==> config.mk <==
export PLATFORM = asap7
export DESIGN_NAME = io_ctrl
export DESIGN_NICKNAME = d
export VERILOG_FILES = /design/src/rtl/io_ctrl.sv
export SDC_FILE = /design/constraint.sdc
export NUM_CORES = 1
export LEC_CHECK = 0
export ABC_AREA = 0
export BUFFER_PORTS_ARGS = -buffer_cell BUFx2_ASAP7_75t_R
export CORE_AREA = 1.2 1.2 14.7 14.9
export CORNER = BC
export DETAILED_ROUTE_END_ITERATION = 8
export DIE_AREA = 0 0 15.9 16.1
export PLACE_DENSITY = 0.82
export SLEW_MARGIN = 30
export SYNTH_ARGS = -nofsm -noshare
export SYNTH_HDL_FRONTEND = slang
export SYNTH_SLANG_ARGS = --single-unit
==> constraint.sdc <==
# times in ps, capacitances in fF
create_clock -name clk -period 1000 [get_ports clk]
set_input_delay 150 -clock clk [delete_from_list [all_inputs] [get_ports clk]]
set_output_delay 150 -clock clk [all_outputs]
set_load 0.5 [all_outputs]
==> src/rtl/io_ctrl.sv <==
// io_ctrl: memory-mapped IO block between the MIPS core and the board.
// Synchronises and debounces BTNL/BTNR, latches the switches when BTNR is
// pressed, holds the 32-bit display word written by the core, and scans that
// word onto the eight seven-segment digits. The core sees a status word with
// the input-ready and output-ready flags, the latched switches and the
// display word.

// io_ctrl_debounce: turns one synchronised button into a clean 1-cycle press
// pulse. The button must disagree with its settled value for CYC consecutive
// cycles before the settled value follows it. Only a settled press (0 -> 1)
// pulses; a settled release does not.
module io_ctrl_debounce #(
  parameter int CYC = 1_000_000
) (
  input  logic clk,
  input  logic reset,
  input  logic sync,
  output logic press
);

  localparam int CW = (CYC > 1) ? $clog2(CYC) : 1;
  localparam logic [CW-1:0] LAST = CW'(CYC - 1);

  logic [CW-1:0] cnt;
  logic          stable;

  // Count disagreement cycles, settle after CYC of them, pulse on a settled press
  always_ff @(posedge clk or posedge reset) begin
    if (reset) begin
      cnt    <= '0;
      stable <= 1'b0;
      press  <= 1'b0;
    end else begin
      press <= 1'b0;
      if (sync == stable) begin
        cnt <= '0;
      end else if (cnt == LAST) begin
        stable <= sync;
        cnt    <= '0;
        press  <= sync;
      end else begin
        cnt <= cnt + 1'b1;
      end
    end
  end

endmodule

module io_ctrl #(
  parameter int DEBOUNCE_CYC = 1_000_000,
  parameter int SCAN_DIV     = 100_000
) (
  input  logic        clk,
  input  logic        reset,
  input  logic        pRead,
  input  logic        pWrite,
  input  logic [1:0]  addr,
  input  logic [31:0] pWriteData,
  output logic [31:0] pReadData,
  input  logic        btnL,
  input  logic        btnR,
  input  logic [15:0] sw,
  output logic [7:0]  an,
  output logic [6:0]  a2g
);

  localparam int SCAN_W = (SCAN_DIV > 1) ? $clog2(SCAN_DIV) : 1;
  localparam logic [SCAN_W-1:0] SCAN_LAST = SCAN_W'(SCAN_DIV - 1);

  logic              btn_l_s1, btn_l_s2;
  logic              btn_r_s1, btn_r_s2;
  logic [15:0]       sw_s1, sw_s2;
  logic              press_l, press_r;
  logic              wr_disp, rd_sw;
  logic [15:0]       sw_reg;
  logic [31:0]       disp_reg;
  logic              in_ready, out_ready;
  logic [SCAN_W-1:0] scan_cnt;
  logic [2:0]        digit;
  logic [7:0]        an_reg;
  logic [3:0]        nibble;

  assign wr_disp = pWrite && (addr == 2'd2);
  assign rd_sw   = pRead && (addr == 2'd1);

  // Two-flop synchronisers for every asynchronous board input
  always_ff @(posedge clk or posedge reset) begin
    if (reset) begin
      btn_l_s1 <= 1'b0;
      btn_l_s2 <= 1'b0;
      btn_r_s1 <= 1'b0;
      btn_r_s2 <= 1'b0;
      sw_s1    <= '0;
      sw_s2    <= '0;
    end else begin
      btn_l_s1 <= btnL;
      btn_l_s2 <= btn_l_s1;
      btn_r_s1 <= btnR;
      btn_r_s2 <= btn_r_s1;
      sw_s1    <= sw;
      sw_s2    <= sw_s1;
    end
  end

  io_ctrl_debounce #(.CYC(DEBOUNCE_CYC)) u_db_l (
    .clk   (clk),
    .reset (reset),
    .sync  (btn_l_s2),
    .press (press_l)
  );

  io_ctrl_debounce #(.CYC(DEBOUNCE_CYC)) u_db_r (
    .clk   (clk),
    .reset (reset),
    .sync  (btn_r_s2),
    .press (press_r)
  );

  // Input side: BTNR latches the switches and raises input-ready; a core read
  // of the switch word drops it, but a press in the same cycle takes priority
  always_ff @(posedge clk or posedge reset) begin
    if (reset) begin
      sw_reg   <= '0;
      in_ready <= 1'b0;
    end else if (press_r) begin
      sw_reg   <= sw_s2;
      in_ready <= 1'b1;
    end else if (rd_sw) begin
      in_ready <= 1'b0;
    end
  end

  // Output side: a core write of the display word drops output-ready (and is
  // always accepted); BTNL raises it unless a write lands in the same cycle
  always_ff @(posedge clk or posedge reset) begin
    if (reset) begin
      disp_reg  <= '0;
      out_ready <= 1'b1;
    end else if (wr_disp) begin
      disp_reg  <= pWriteData;
      out_ready <= 1'b0;
    end else if (press_l) begin
      out_ready <= 1'b1;
    end
  end

  // Digit scan: hold each digit for SCAN_DIV cycles, anode pattern kept in step
  always_ff @(posedge clk or posedge reset) begin
    if (reset) begin
      scan_cnt <= '0;
      digit    <= 3'd0;
      an_reg   <= 8'hFE;
    end else if (scan_cnt == SCAN_LAST) begin
      scan_cnt <= '0;
      digit    <= digit + 3'd1;
      an_reg   <= ~(8'b1 << (digit + 3'd1));
    end else begin
      scan_cnt <= scan_cnt + 1'b1;
    end
  end

  assign an = an_reg;

  // Read mux, combinational on addr so data is valid in the same cycle
  always_comb begin
    pReadData = 32'd0;
    case (addr)
      2'd0:    pReadData = {30'd0, out_ready, in_ready};
      2'd1:    pReadData = {16'd0, sw_reg};
      2'd2:    pReadData = disp_reg;
      default: pReadData = 32'd0;
    endcase
  end

  assign nibble = disp_reg[{digit, 2'b00} +: 4];

  // Hex to active-low segment decode of the nibble for the lit digit
  always_comb begin
    a2g = 7'b1111111;
    case (nibble)
      4'h0: a2g = 7'b0000001;
      4'h1: a2g = 7'b1001111;
      4'h2: a2g = 7'b0010010;
      4'h3: a2g = 7'b0000110;
      4'h4: a2g = 7'b1001100;
      4'h5: a2g = 7'b0100100;
      4'h6: a2g = 7'b0100000;
      4'h7: a2g = 7'b0001111;
      4'h8: a2g = 7'b0000000;
      4'h9: a2g = 7'b0000100;
      4'hA: a2g = 7'b0001000;
      4'hB: a2g = 7'b1100000;
      4'hC: a2g = 7'b0110001;
      4'hD: a2g = 7'b1000010;
      4'hE: a2g = 7'b0110000;
      4'hF: a2g = 7'b0111000;
      default: a2g = 7'b1111111;
    endcase
  end

endmodule

==> flow_summary_export.csv, run 1 <==
group,metric,value,unit
run_status,status,"completed",
route,drcViolationCount,0,
cts,cts_setup_buffers,0,
cts,holdBufCountCts,0,
cts,cts_buffer_depth,2,
sta,maxSlewHeadroom,42.6,%
logic_synthesis,synth_cell_type_count,30,
die,num_io_pins,103,
cts,tritoncts,"built",
cts,root_buffer,"BUFx4",
route,wl,1.88,mm
placement,gp_congestion,0.568,
route,viasPerCell,6.61,
cells_and_area,largest_reg_flops,32,
cells_and_area,diodes,0,
cells_and_area,nNetsFinal,984,
cts,cts_resized,0,
logic_synthesis,yosysWarningCount,1,
grt,grt_pass1_wl,3.03,mm
logic_synthesis,synthCells,669,
critical_path,critPathArrivalTime,369,ps
logic_synthesis,syn_area_per_cell,0.159,um2
power_and_ir_drop,p_per_area,3800,nW/um2
route,vias,6882,
cts,cts.clk_slew.worst_paths,13,ps
die,die_w,15.9,um
die,start_util,58.6,%
sta,drv_slew,0,
route,antenna_left,0,
sta,finalCritPeriodShare,51.9,%
grt,grt_usage,9.14,%
critical_path,path_max_fanout,33,
cells_and_area,fillers,930,
critical_path,cp-end-kind,"output port",
sta,rsz0062_at_grt,"no",
placement,io_buffer_count,102,
logic_synthesis,synthArstFlopShare,100,%
sta,hold_viol,0,
die,die-area,256,um2
critical_path,crit_chain,"INVx1, AO211x2, AND4x1, OR2x2, AND4x1, AO211x2, BUFx2",
grt,gr-total-overflow,0,
grt,grt_pass1_vias,6283,
cts,cts_max_level,4,
power_and_ir_drop,leakage,59.4,nW
critical_path,setup.worst_path.class,"register to output port",
sta,finalClockSkew,4.42,ps
grt,grt_max_degree,65,
route,first_pass_iters,4,
cts,clock_sinks,158,
cells_and_area,layout-drive-gt1-share,30.1,%
critical_path,critPathLaunchType,"register",
sta,fin_crit,519,ps
die,die_height,16.1,um
critical_path,crit_path_top_delay_cell,"DFFASRHQNx1",
hold_path,hold_path_class,"register to register",
die,core_area,182,um2
sta,tightest_slew,184,ps
placement,dp_hpwl,1.41,mm
logic_synthesis,synth_area,106,um2
cts,clock_latency,63,ps
sta,max_freq,1930,MHz
route,drt_iter0_markers,141,
run,drv_cap,0,
logic_synthesis,ys_ff_latch,158,
cts,cts_buffers,17,
cells_and_area,final_util,70.6,%
die,rows,50,
sta,setup_tns,0,ps
sta,setup_viol,0,
logic_synthesis,synth.yosys.seq_area_share,56.3,%
route,drt-wirelength-per-cell,1.80,um
critical_path,critPathRequiredTime,850,ps
logic_synthesis,ys.flop_type,"DFFASRHQNx1",
power_and_ir_drop,ir_drop,1.57,mV
cells_and_area,area_delta_synth_final,20.6,%
critical_path,slowest_delay,110,ps
-- metrics by stage --
stage | area (um2) | instances | setup slack (ps) | power [mW] | hold WS (ps)
after floorplan | 113 | 826 | 432 | 0.247 | 30.8
after global placement | 122 | 1005 | 490 | 0.265 | 30.9
after detailed placement | 123 | 1007 | 546 | 0.266 | 31.2
after CTS | 128 | 1039 | 481 | 0.488 | 29.4
after global routing | 128 | 1041 | 469 | 0.500 | 28.2
final | 128 | 1041 | 481 | 0.487 | 28.6
-- critical path, delay by kind of cell, from the launching register on --
family / cells / cell delay, ps
compound gates: 2 / 52
buf+inv: 2 / 65
flops: 1 / 110
simple gates: 3 / 78
-- cell type report --
type / instances / area [um2] / share of cell area (%)
tap: 100 / 2.92 / 2.27
timing repair buffer: 108 / 8.60 / 6.71
tie: 158 / 6.91 / 5.39
inverter: 80 / 3.53 / 2.75
multi-input combinational: 405 / 41.1 / 32.1
clock inverter: 7 / 0.583 / 0.455
clock buffer: 25 / 4.69 / 3.66
sequential: 158 / 59.9 / 46.7
-- layout by cell type (no fill, tap or decap), types with 7 or more instances in the layout --
| cell | Yosys | routed |
|---|---|---|
| NOR2x1 | 18 | 18 |
| OAI21x1 | 14 | 14 |
| OR5x1 | 7 | 7 |
| OR4x1 | 14 | 14 |
| INVx1 | 80 | 79 |
| AO21x1 | 19 | 19 |
| DFFASRHQNx1 | 158 | 158 |
| NAND2x1 | 81 | 80 |
| BUFx2 | 25 | 105 |
| OA211x2 | 13 | 13 |
| OR3x1 | 28 | 28 |
| OA21x2 | 59 | 59 |
| BUFx10 | 0 | 17 |
| AND3x1 | 45 | 45 |
| AND2x2 | 24 | 24 |
| TIEHIx1 | 1 | 158 |
| AND4x1 | 14 | 14 |
| OAI22x1 | 16 | 16 |
| OR2x2 | 16 | 16 |
| XOR2x2 | 14 | 14 |
| XNOR2x2 | 8 | 8 |
-- cell usage after synthesis, types with 7 or more instances --
cell type	number	area share, %
AND3x1	45	3.7
OR2x2	16	1.3
NOR2x1	18	1.5
BUFx2	25	1.7
OA21x2	59	5.7
INVx1	80	3.3
OR4x1	14	1.3
AO21x1	19	1.6
OAI21x1	14	1.5
OR3x1	28	2.3
OR5x1	7	0.77
AND4x1	14	1.3
XOR2x2	14	2.1
OA211x2	13	1.4
AND2x2	24	2.0
OAI22x1	16	2.2
NAND2x1	81	6.7
XNOR2x2	8	1.2
DFFASRHQNx1	158	56
-- routing by layer --
metal / up-vias / track usage [%] / wire, um
M3: 403 / 18.5 / 972
M7: - / 0 / 0
M2: 3800 / 20.4 / 633
M4: 86 / 2.90 / 190
M6: 0 / 0 / 0
M5: 0 / 3.19 / 78
M1: 2593 / - / -
-- where the power goes --
part	total, mW	internal (mW)	switching (mW)
combinational	0.0752	0.0379	0.0372
clock	0.224	0.133	0.0908
sequential	0.187	0.176	0.0111
total	0.487	0.348	0.139
-- cell families (layout without fill, tap and decap cells) --
group                    Yosys count  in the layout  synth area share, %
AO/OA/AOI/OAI                    129            129                 13.6
other                              1            158               0.0411
buffers and inverters            105            220                 5.01
adder cells (fa/ha/maj)            1              1                0.123
XOR/XNOR                          23             23                 3.48
flip-flops                       158            158                 56.3
AND/OR/NAND/NOR                  252            252                 21.4
-- worst paths after layout --
kind / startpoint / slack (ps) / to / cells after the start
worst max-delay path: digit[1] / 481 / a2g[6] / 7
worst min-delay path: sw_s1[6] / 29 / sw_s2[6] / 1
worst max register to register: scan_cnt[0] / 736 / scan_cnt[16] / 6
worst min register to register: sw_s1[6] / 29 / sw_s2[6] / 1
max in group asynchronous: reset / 781 / u_db_l.cnt[18] / 4
min in group asynchronous: reset / 95 / scan_cnt[12] / 2
No activity file was read; power rests on OpenSTA's default activity.
==> run 2, diff against run 1 <==
- ABC_AREA: 0 -> 1
- CORE_AREA: 1.2 1.2 14.7 14.9 -> 1.2 1.2 16.1 16.3
- DIE_AREA: 0 0 15.9 16.1 -> 0 0 17.3 17.5
- PLACE_DENSITY: 0.82 -> 0.78
- clock period: 1000 -> 450 ps (I/O delays scaled with it)
==> flow_summary_export.csv, run 2 <==
group,metric,value,unit
placement,io_buffer_count,102,
die,start_util,53.5,%
route,vias,7758,
sta,fin_crit,393,ps
hold_path,hold_path_class,"primary input to register",
critical_path,crit_end,"a2g[1]",
cts,cts_resized,0,
critical_path,critPathBufInv,3,
die,die-area,303,um2
sta,setup_tns,0,ps
critical_path,path_max_fanout,15,
sta,drv_slew,0,
sta,maxSlewHeadroom,29.2,%
die,core_area,221,um2
cts,cts_max_level,4,
power_and_ir_drop,leakage,63.7,nW
grt,grt_usage,8.55,%
route,drt_iter0_markers,223,
hold_path,hold_start,"sw[9]",
cts,tritoncts,"built",
critical_path,rr_endpoint,"digit[1]",
route,wl,2.10,mm
run_status,status,"completed",
run,drv_cap,0,
die,die_height,17.5,um
logic_synthesis,synth.area.top_cells,"DFFASRHQNx1, AND3x1, NOR2x1, NAND2x1, INVx1",
logic_synthesis,synth_most_common_cell,"DFFASRHQNx1",
critical_path,crit_chain,"BUFx3, NOR2x1, OAI21x1, AOI21x1, NOR2x2, INVx4, NAND2x1, NAND2x1, AO21x2, BUFx2",
route,first_pass_iters,4,
critical_path,reg2reg_from,"scan_cnt[0]",
sta,rsz0062_at_grt,"no",
logic_synthesis,synthArstFlopShare,100,%
die,rows,55,
placement,post-place-ws,124,ps
sta,finalCritPeriodShare,87.3,%
power_and_ir_drop,p_per_area,7440,nW/um2
critical_path,slowest_delay,83,ps
cells_and_area,layout-drive-gt1-share,21.2,%
critical_path,critPathRequiredTime,383,ps
cells_and_area,layout.cells.non_filler,1223,
logic_synthesis,synth.yosys.seq_area_share,50.8,%
logic_synthesis,syn_area_per_cell,0.143,um2
cells_and_area,most-common-layout-cells,"DFFASRHQNx1, TIEHIx1, INVx1",
cells_and_area,fillers,1153,
grt,grt_pass1_wl,3.39,mm
critical_path,cp-end-kind,"output port",
sta,hold_viol,0,
logic_synthesis,ys.flop_type,"DFFASRHQNx1",
critical_path,setup.worst_path.class,"register to output port",
route,antenna_left,0,
route,viasPerCell,6.34,
cts,cts_buffers,17,
critical_path,crit_cells,10,
logic_synthesis,yosys.area.top_type,"DFFASRHQNx1",
logic_synthesis,ys_ff_latch,158,
critical_path,crit_top_cell,"NAND2x1",
cts,cts_buffer_depth,2,
sta,max_freq,2540,MHz
logic_synthesis,synthTopCellsByCount,"DFFASRHQNx1, INVx1, AND3x1, NOR2x1, NAND2x1",
critical_path,cp_top_family,"flip-flops",
logic_synthesis,synth_area,118,um2
sta,finalWorstSetupSlack,57.0,ps
cells_and_area,largest_reg_flops,32,
power_and_ir_drop,ir_drop,3.16,mV
sta,setup_viol,0,
critical_path,reg2reg_depth,6,
placement,gp_congestion,0.551,
placement,dpl.cell_count,1173,
placement,dp_hpwl,1.55,mm
logic_synthesis,synth_cell_type_count,35,
logic_synthesis,synthCells,827,
cells_and_area,nNetsFinal,1156,
critical_path,crit_path_top_delay_cell,"DFFASRHQNx1",
die,die_w,17.3,um
power_and_ir_drop,total_power,1.05,mW
cts,clock_latency,64,ps
die,num_io_pins,103,
grt,grt_pass1_vias,7189,
sta,finalClockSkew,5.31,ps
route,drt-wirelength-per-cell,1.72,um
critical_path,reg2reg_slack,209,ps
cells_and_area,area_delta_synth_final,19.3,%
cells_and_area,diodes,0,
grt,gr-total-overflow,0,
cts,root_buffer,"BUFx4",
critical_path,critPathLaunchType,"register",
grt,grt_max_degree,80,
route,drcViolationCount,0,
critical_path,startpoint,"digit[0]",
logic_synthesis,yosysTopAreaCellShare,50.8,%
cts,cts.clk_slew.worst_paths,18,ps
sta,tightest_slew,226,ps
cells_and_area,final_util,63.8,%
cts,clock_sinks,158,
critical_path,critPathArrivalTime,326,ps
logic_synthesis,yosysWarningCount,1,
==> run 2: cell count changes after synthesis, sizes merged, moves of 15 or more <==
cell   change
AO21      +49
OR3       -29
OAI22     -15
OA21      -39
NOR2      +75
AND3      +43
INV       +68
AOI21     +26
OAI21     +17
==> run 2: metal layers <==
| metal | vias up | GRT usage (%) | wire length [um] |
|---|---|---|---|
| M2 | 4272 | 19.1 | 762 |
| M6 | 0 | 0 | 0 |
| M3 | 392 | 17.8 | 1080 |
| M4 | 82 | 2.62 | 189 |
| M5 | 0 | 2.36 | 75 |
| M1 | 3012 | - | - |
| M7 | - | 0 | 0 |
==> run 2: repair_timing <==
action / 4_1_cts / 5_1_grt
hold buffers: 6 / 12
setup buffers: 0 / 0
endpoints found under the hold margin: 6 / 12
==> run 2: how the worst min path moves through the flow <==
stage          depth (start not counted)         to  slack [ps]
6_report                               2   sw_s1[9]          11
4_1_cts                                1   sw_s1[2]         0.8
2_1_floorplan                          1   btn_l_s2          31
5_1_grt                                2  sw_s1[13]           7
3_3_place_gp                           1  sw_s2[11]          31
3_5_place_dp                           1   sw_s2[3]          31
==> run 2: per-stage QoR <==
step	hold WS, ps	instance area [um2]
3_5_place_dp	31.1	133
6_report	11.1	141
3_3_place_gp	30.9	133
5_1_grt	7.48	141
4_1_cts	0.810	140
2_1_floorplan	30.8	125
==> run 2: cells by family (layout without fill, tap and decap cells) <==
| family | Yosys count | in the layout | share of synthesized area, % |
|---|---|---|---|
| flip-flops | 158 | 158 | 50.8 |
| AO/OA/AOI/OAI | 165 | 165 | 14.7 |
| XOR/XNOR | 14 | 14 | 1.90 |
| AND/OR/NAND/NOR | 311 | 311 | 24.4 |
| buffers and inverters | 178 | 307 | 8.16 |
| other | 1 | 158 | 0.0371 |
==> run 2: cell type report <==
| class | count | area, um2 | share of cell area (%) |
|---|---|---|---|
| flip-flops and latches | 158 | 59.9 | 42.6 |
| multi-input cells | 490 | 48.3 | 34.4 |
| repair buffers | 127 | 9.42 | 6.69 |
| tie cells | 158 | 6.91 | 4.91 |
| inverters | 148 | 6.66 | 4.74 |
| clock buffers | 18 | 3.54 | 2.52 |
| well taps | 110 | 3.21 | 2.28 |
| clock inverters | 14 | 2.73 | 1.94 |
==> run 2: report_power, final <==
part           switching, mW  leakage [nW]  internal [mW]
registers             0.0178          17.0          0.380
logic                  0.101          42.2         0.0671
clock network          0.236          4.55          0.245
==> run 3, diff against run 2 <==
- CORE_AREA: 1.2 1.2 16.1 16.3 -> 1.2 1.2 16.5 16.7
- DIE_AREA: 0 0 17.3 17.5 -> 0 0 17.7 17.9
- SYNTH_HIERARCHICAL: unset -> 1
- SYNTH_MINIMUM_KEEP_SIZE: unset -> 0
==> flow_summary_export.csv, run 3 <==
group,metric,value,unit
logic_synthesis,synth.yosys.seq_area_share,48.6,%
logic_synthesis,syn_area_per_cell,0.142,um2
critical_path,critPathLaunchType,"register",
critical_path,cp-end-kind,"output port",
logic_synthesis,ys.flop_type,"DFFASRHQNx1",
route,drt-wirelength-per-cell,1.84,um
logic_synthesis,synthCells,866,
route,vias,8138,
die,die-area,317,um2
route,wl,2.33,mm
cts,clock_sinks,158,
logic_synthesis,synth.area.top_cells,"DFFASRHQNx1, NOR2x1, NAND2x1, AND3x1, INVx1",
logic_synthesis,synth_cell_type_count,34,
logic_synthesis,yosysTopAreaCellShare,48.6,%
sta,rsz0062_at_grt,"no",
critical_path,reg2reg_from,"digit[2]",
cts,cts_max_level,4,
grt,grt_pass1_wl,3.75,mm
logic_synthesis,synth_most_common_cell,"DFFASRHQNx1",
route,antenna_left,0,
placement,dp_hpwl,1.74,mm
hold_path,hold_depth,1,
sta,fin_crit,397,ps
route,viasPerCell,6.44,
cells_and_area,diodes,0,
grt,grt_usage,9.00,%
critical_path,setup.worst_path.class,"register to output port",
cells_and_area,area_delta_synth_final,18.6,%
critical_path,path_max_fanout,16,
die,die_height,17.9,um
cells_and_area,layout-drive-gt1-share,21.5,%
logic_synthesis,yosysWarningCount,34,
route,first_pass_iters,4,
sta,max_freq,2520,MHz
die,rows,56,
critical_path,reg2reg_depth,4,
cts,cts.clk_slew.worst_paths,13,ps
die,start_util,53.6,%
grt,grt_max_degree,68,
sta,tightest_slew,204,ps
logic_synthesis,synth_area,123,um2
power_and_ir_drop,p_per_area,7170,nW/um2
cells_and_area,layout.cells.non_filler,1263,
die,num_io_pins,103,
cells_and_area,fillers,1244,
hold_path,hold_path_class,"primary input to register",
route,drt_iter0_markers,198,
sta,maxSlewHeadroom,36.3,%
placement,dpl.cell_count,1214,
critical_path,startpoint,"digit[0]",
grt,gr-total-overflow,0,
power_and_ir_drop,total_power,1.05,mW
die,die_w,17.7,um
cells_and_area,nNetsFinal,1194,
grt,grt_pass1_vias,7707,
power_and_ir_drop,ir_drop,2.57,mV
hold_path,hold_start,"sw[3]",
cts,clock_latency,64,ps
logic_synthesis,synthArstFlopShare,100,%
die,core_area,230,um2
cells_and_area,most-common-layout-cells,"DFFASRHQNx1, TIEHIx1, INVx1",
cells_and_area,final_util,63.5,%
logic_synthesis,yosys.area.top_type,"DFFASRHQNx1",
sta,setup_tns,0,ps
cts,cts_buffers,17,
run,drv_cap,0,
cts,cts_buffer_depth,2,
critical_path,critPathRequiredTime,383,ps
cts,root_buffer,"BUFx4",
critical_path,critPathArrivalTime,329,ps
cells_and_area,largest_reg_flops,32,
sta,finalClockSkew,4.36,ps
route,drcViolationCount,0,
placement,gp_congestion,0.559,
sta,hold_viol,0,
sta,setup_viol,0,
placement,io_buffer_count,102,
run_status,status,"completed",
sta,finalCritPeriodShare,88.2,%
logic_synthesis,ys_ff_latch,158,
power_and_ir_drop,leakage,67.4,nW
cts,tritoncts,"built",
logic_synthesis,synthTopCellsByCount,"DFFASRHQNx1, INVx1, NOR2x1, NAND2x1, AND3x1",
sta,drv_slew,0,
## run 3: cell types whose count changed in the layout (fill, tap and decap cells not counted), sizes merged, moves of 7 or more
| cell | change |
|---|---|
| OAI21 | +7 |
| OA21 | +8 |
| AND3 | -9 |
| AOI21 | +10 |
| NOR2 | +17 |
| NAND3 | +11 |
| AO21 | -22 |
## run 3: repair_timing
action                                 in CTS  in global routing
hold buffers                                2                 15
setup endpoints to repair                   0                  0
gates resized for setup                     0                  0
endpoints found under the hold margin       2                 15
setup buffers                               0                  0
## run 3: critical path, stage by stage, from the launching register on
cell         delay (ps)
DFFASRHQNx1          66
BUFx3                41
INVx6                24
NOR2x2               16
AOI22x1              16
AOI21x1              13
NOR2x2               24
NOR2x1               20
NAND2x1              14
OAI21x1               9
BUFx2                14
## run 3: cell families after synthesis
group | share of synthesized area (%)
and+or+nand+nor | 26.1
other | 0.106
AOI/OAI and AO/OA | 15.2
buffers and inverters | 7.81
DFF | 48.6
xor gates and xnor gates | 2.21
## run 3: worst paths after layout
path,end,slack (ps)
hold reg to reg,sw_s2[12],28
hold / removal,sw_s1[3],5
setup / recovery,a2g[5],53
max in group asynchronous,sw_s2[6],315
setup reg to reg,digit[2],224
min in group asynchronous,btn_l_s1,27
## run 3: layer usage
metal	global-route usage [%]	up-vias	wire length, um
M4	2.37	88	168
M1	-	3132	-
M2	19.3	4516	841
M6	0	0	0
M5	2.85	2	86
M7	0	-	0
M3	19.4	400	1230
## run 3: cell type report
cell class	count	area, um2	area share [%]
flip-flops and latches	158	59.9	40.9
clock buffers	18	3.54	2.42
repair buffers	126	9.35	6.39
well taps	112	3.27	2.23
multi-input cells	524	53.7	36.7
clock inverters	14	2.76	1.88
tie cells	158	6.91	4.72
inverters	153	6.91	4.72
## run 3: through the flow
step                cell area, um2  worst slack [ps]  hold slack, ps
CTS                            145              53.4           0.159
finish                         146              53.1            4.99
global route                   146              40.8           0.911
detailed placement             139               122            31.2
floorplan                      130              77.2            30.8
global placement               139               128            31.1
## run 3: power breakdown
group | internal (mW) | leakage [nW] | switching, mW
Sequential | 0.380 | 17.0 | 0.0180
Clock | 0.245 | 4.57 | 0.240
Combinational | 0.0645 | 45.8 | 0.102
Total | 0.690 | 67.4 | 0.360
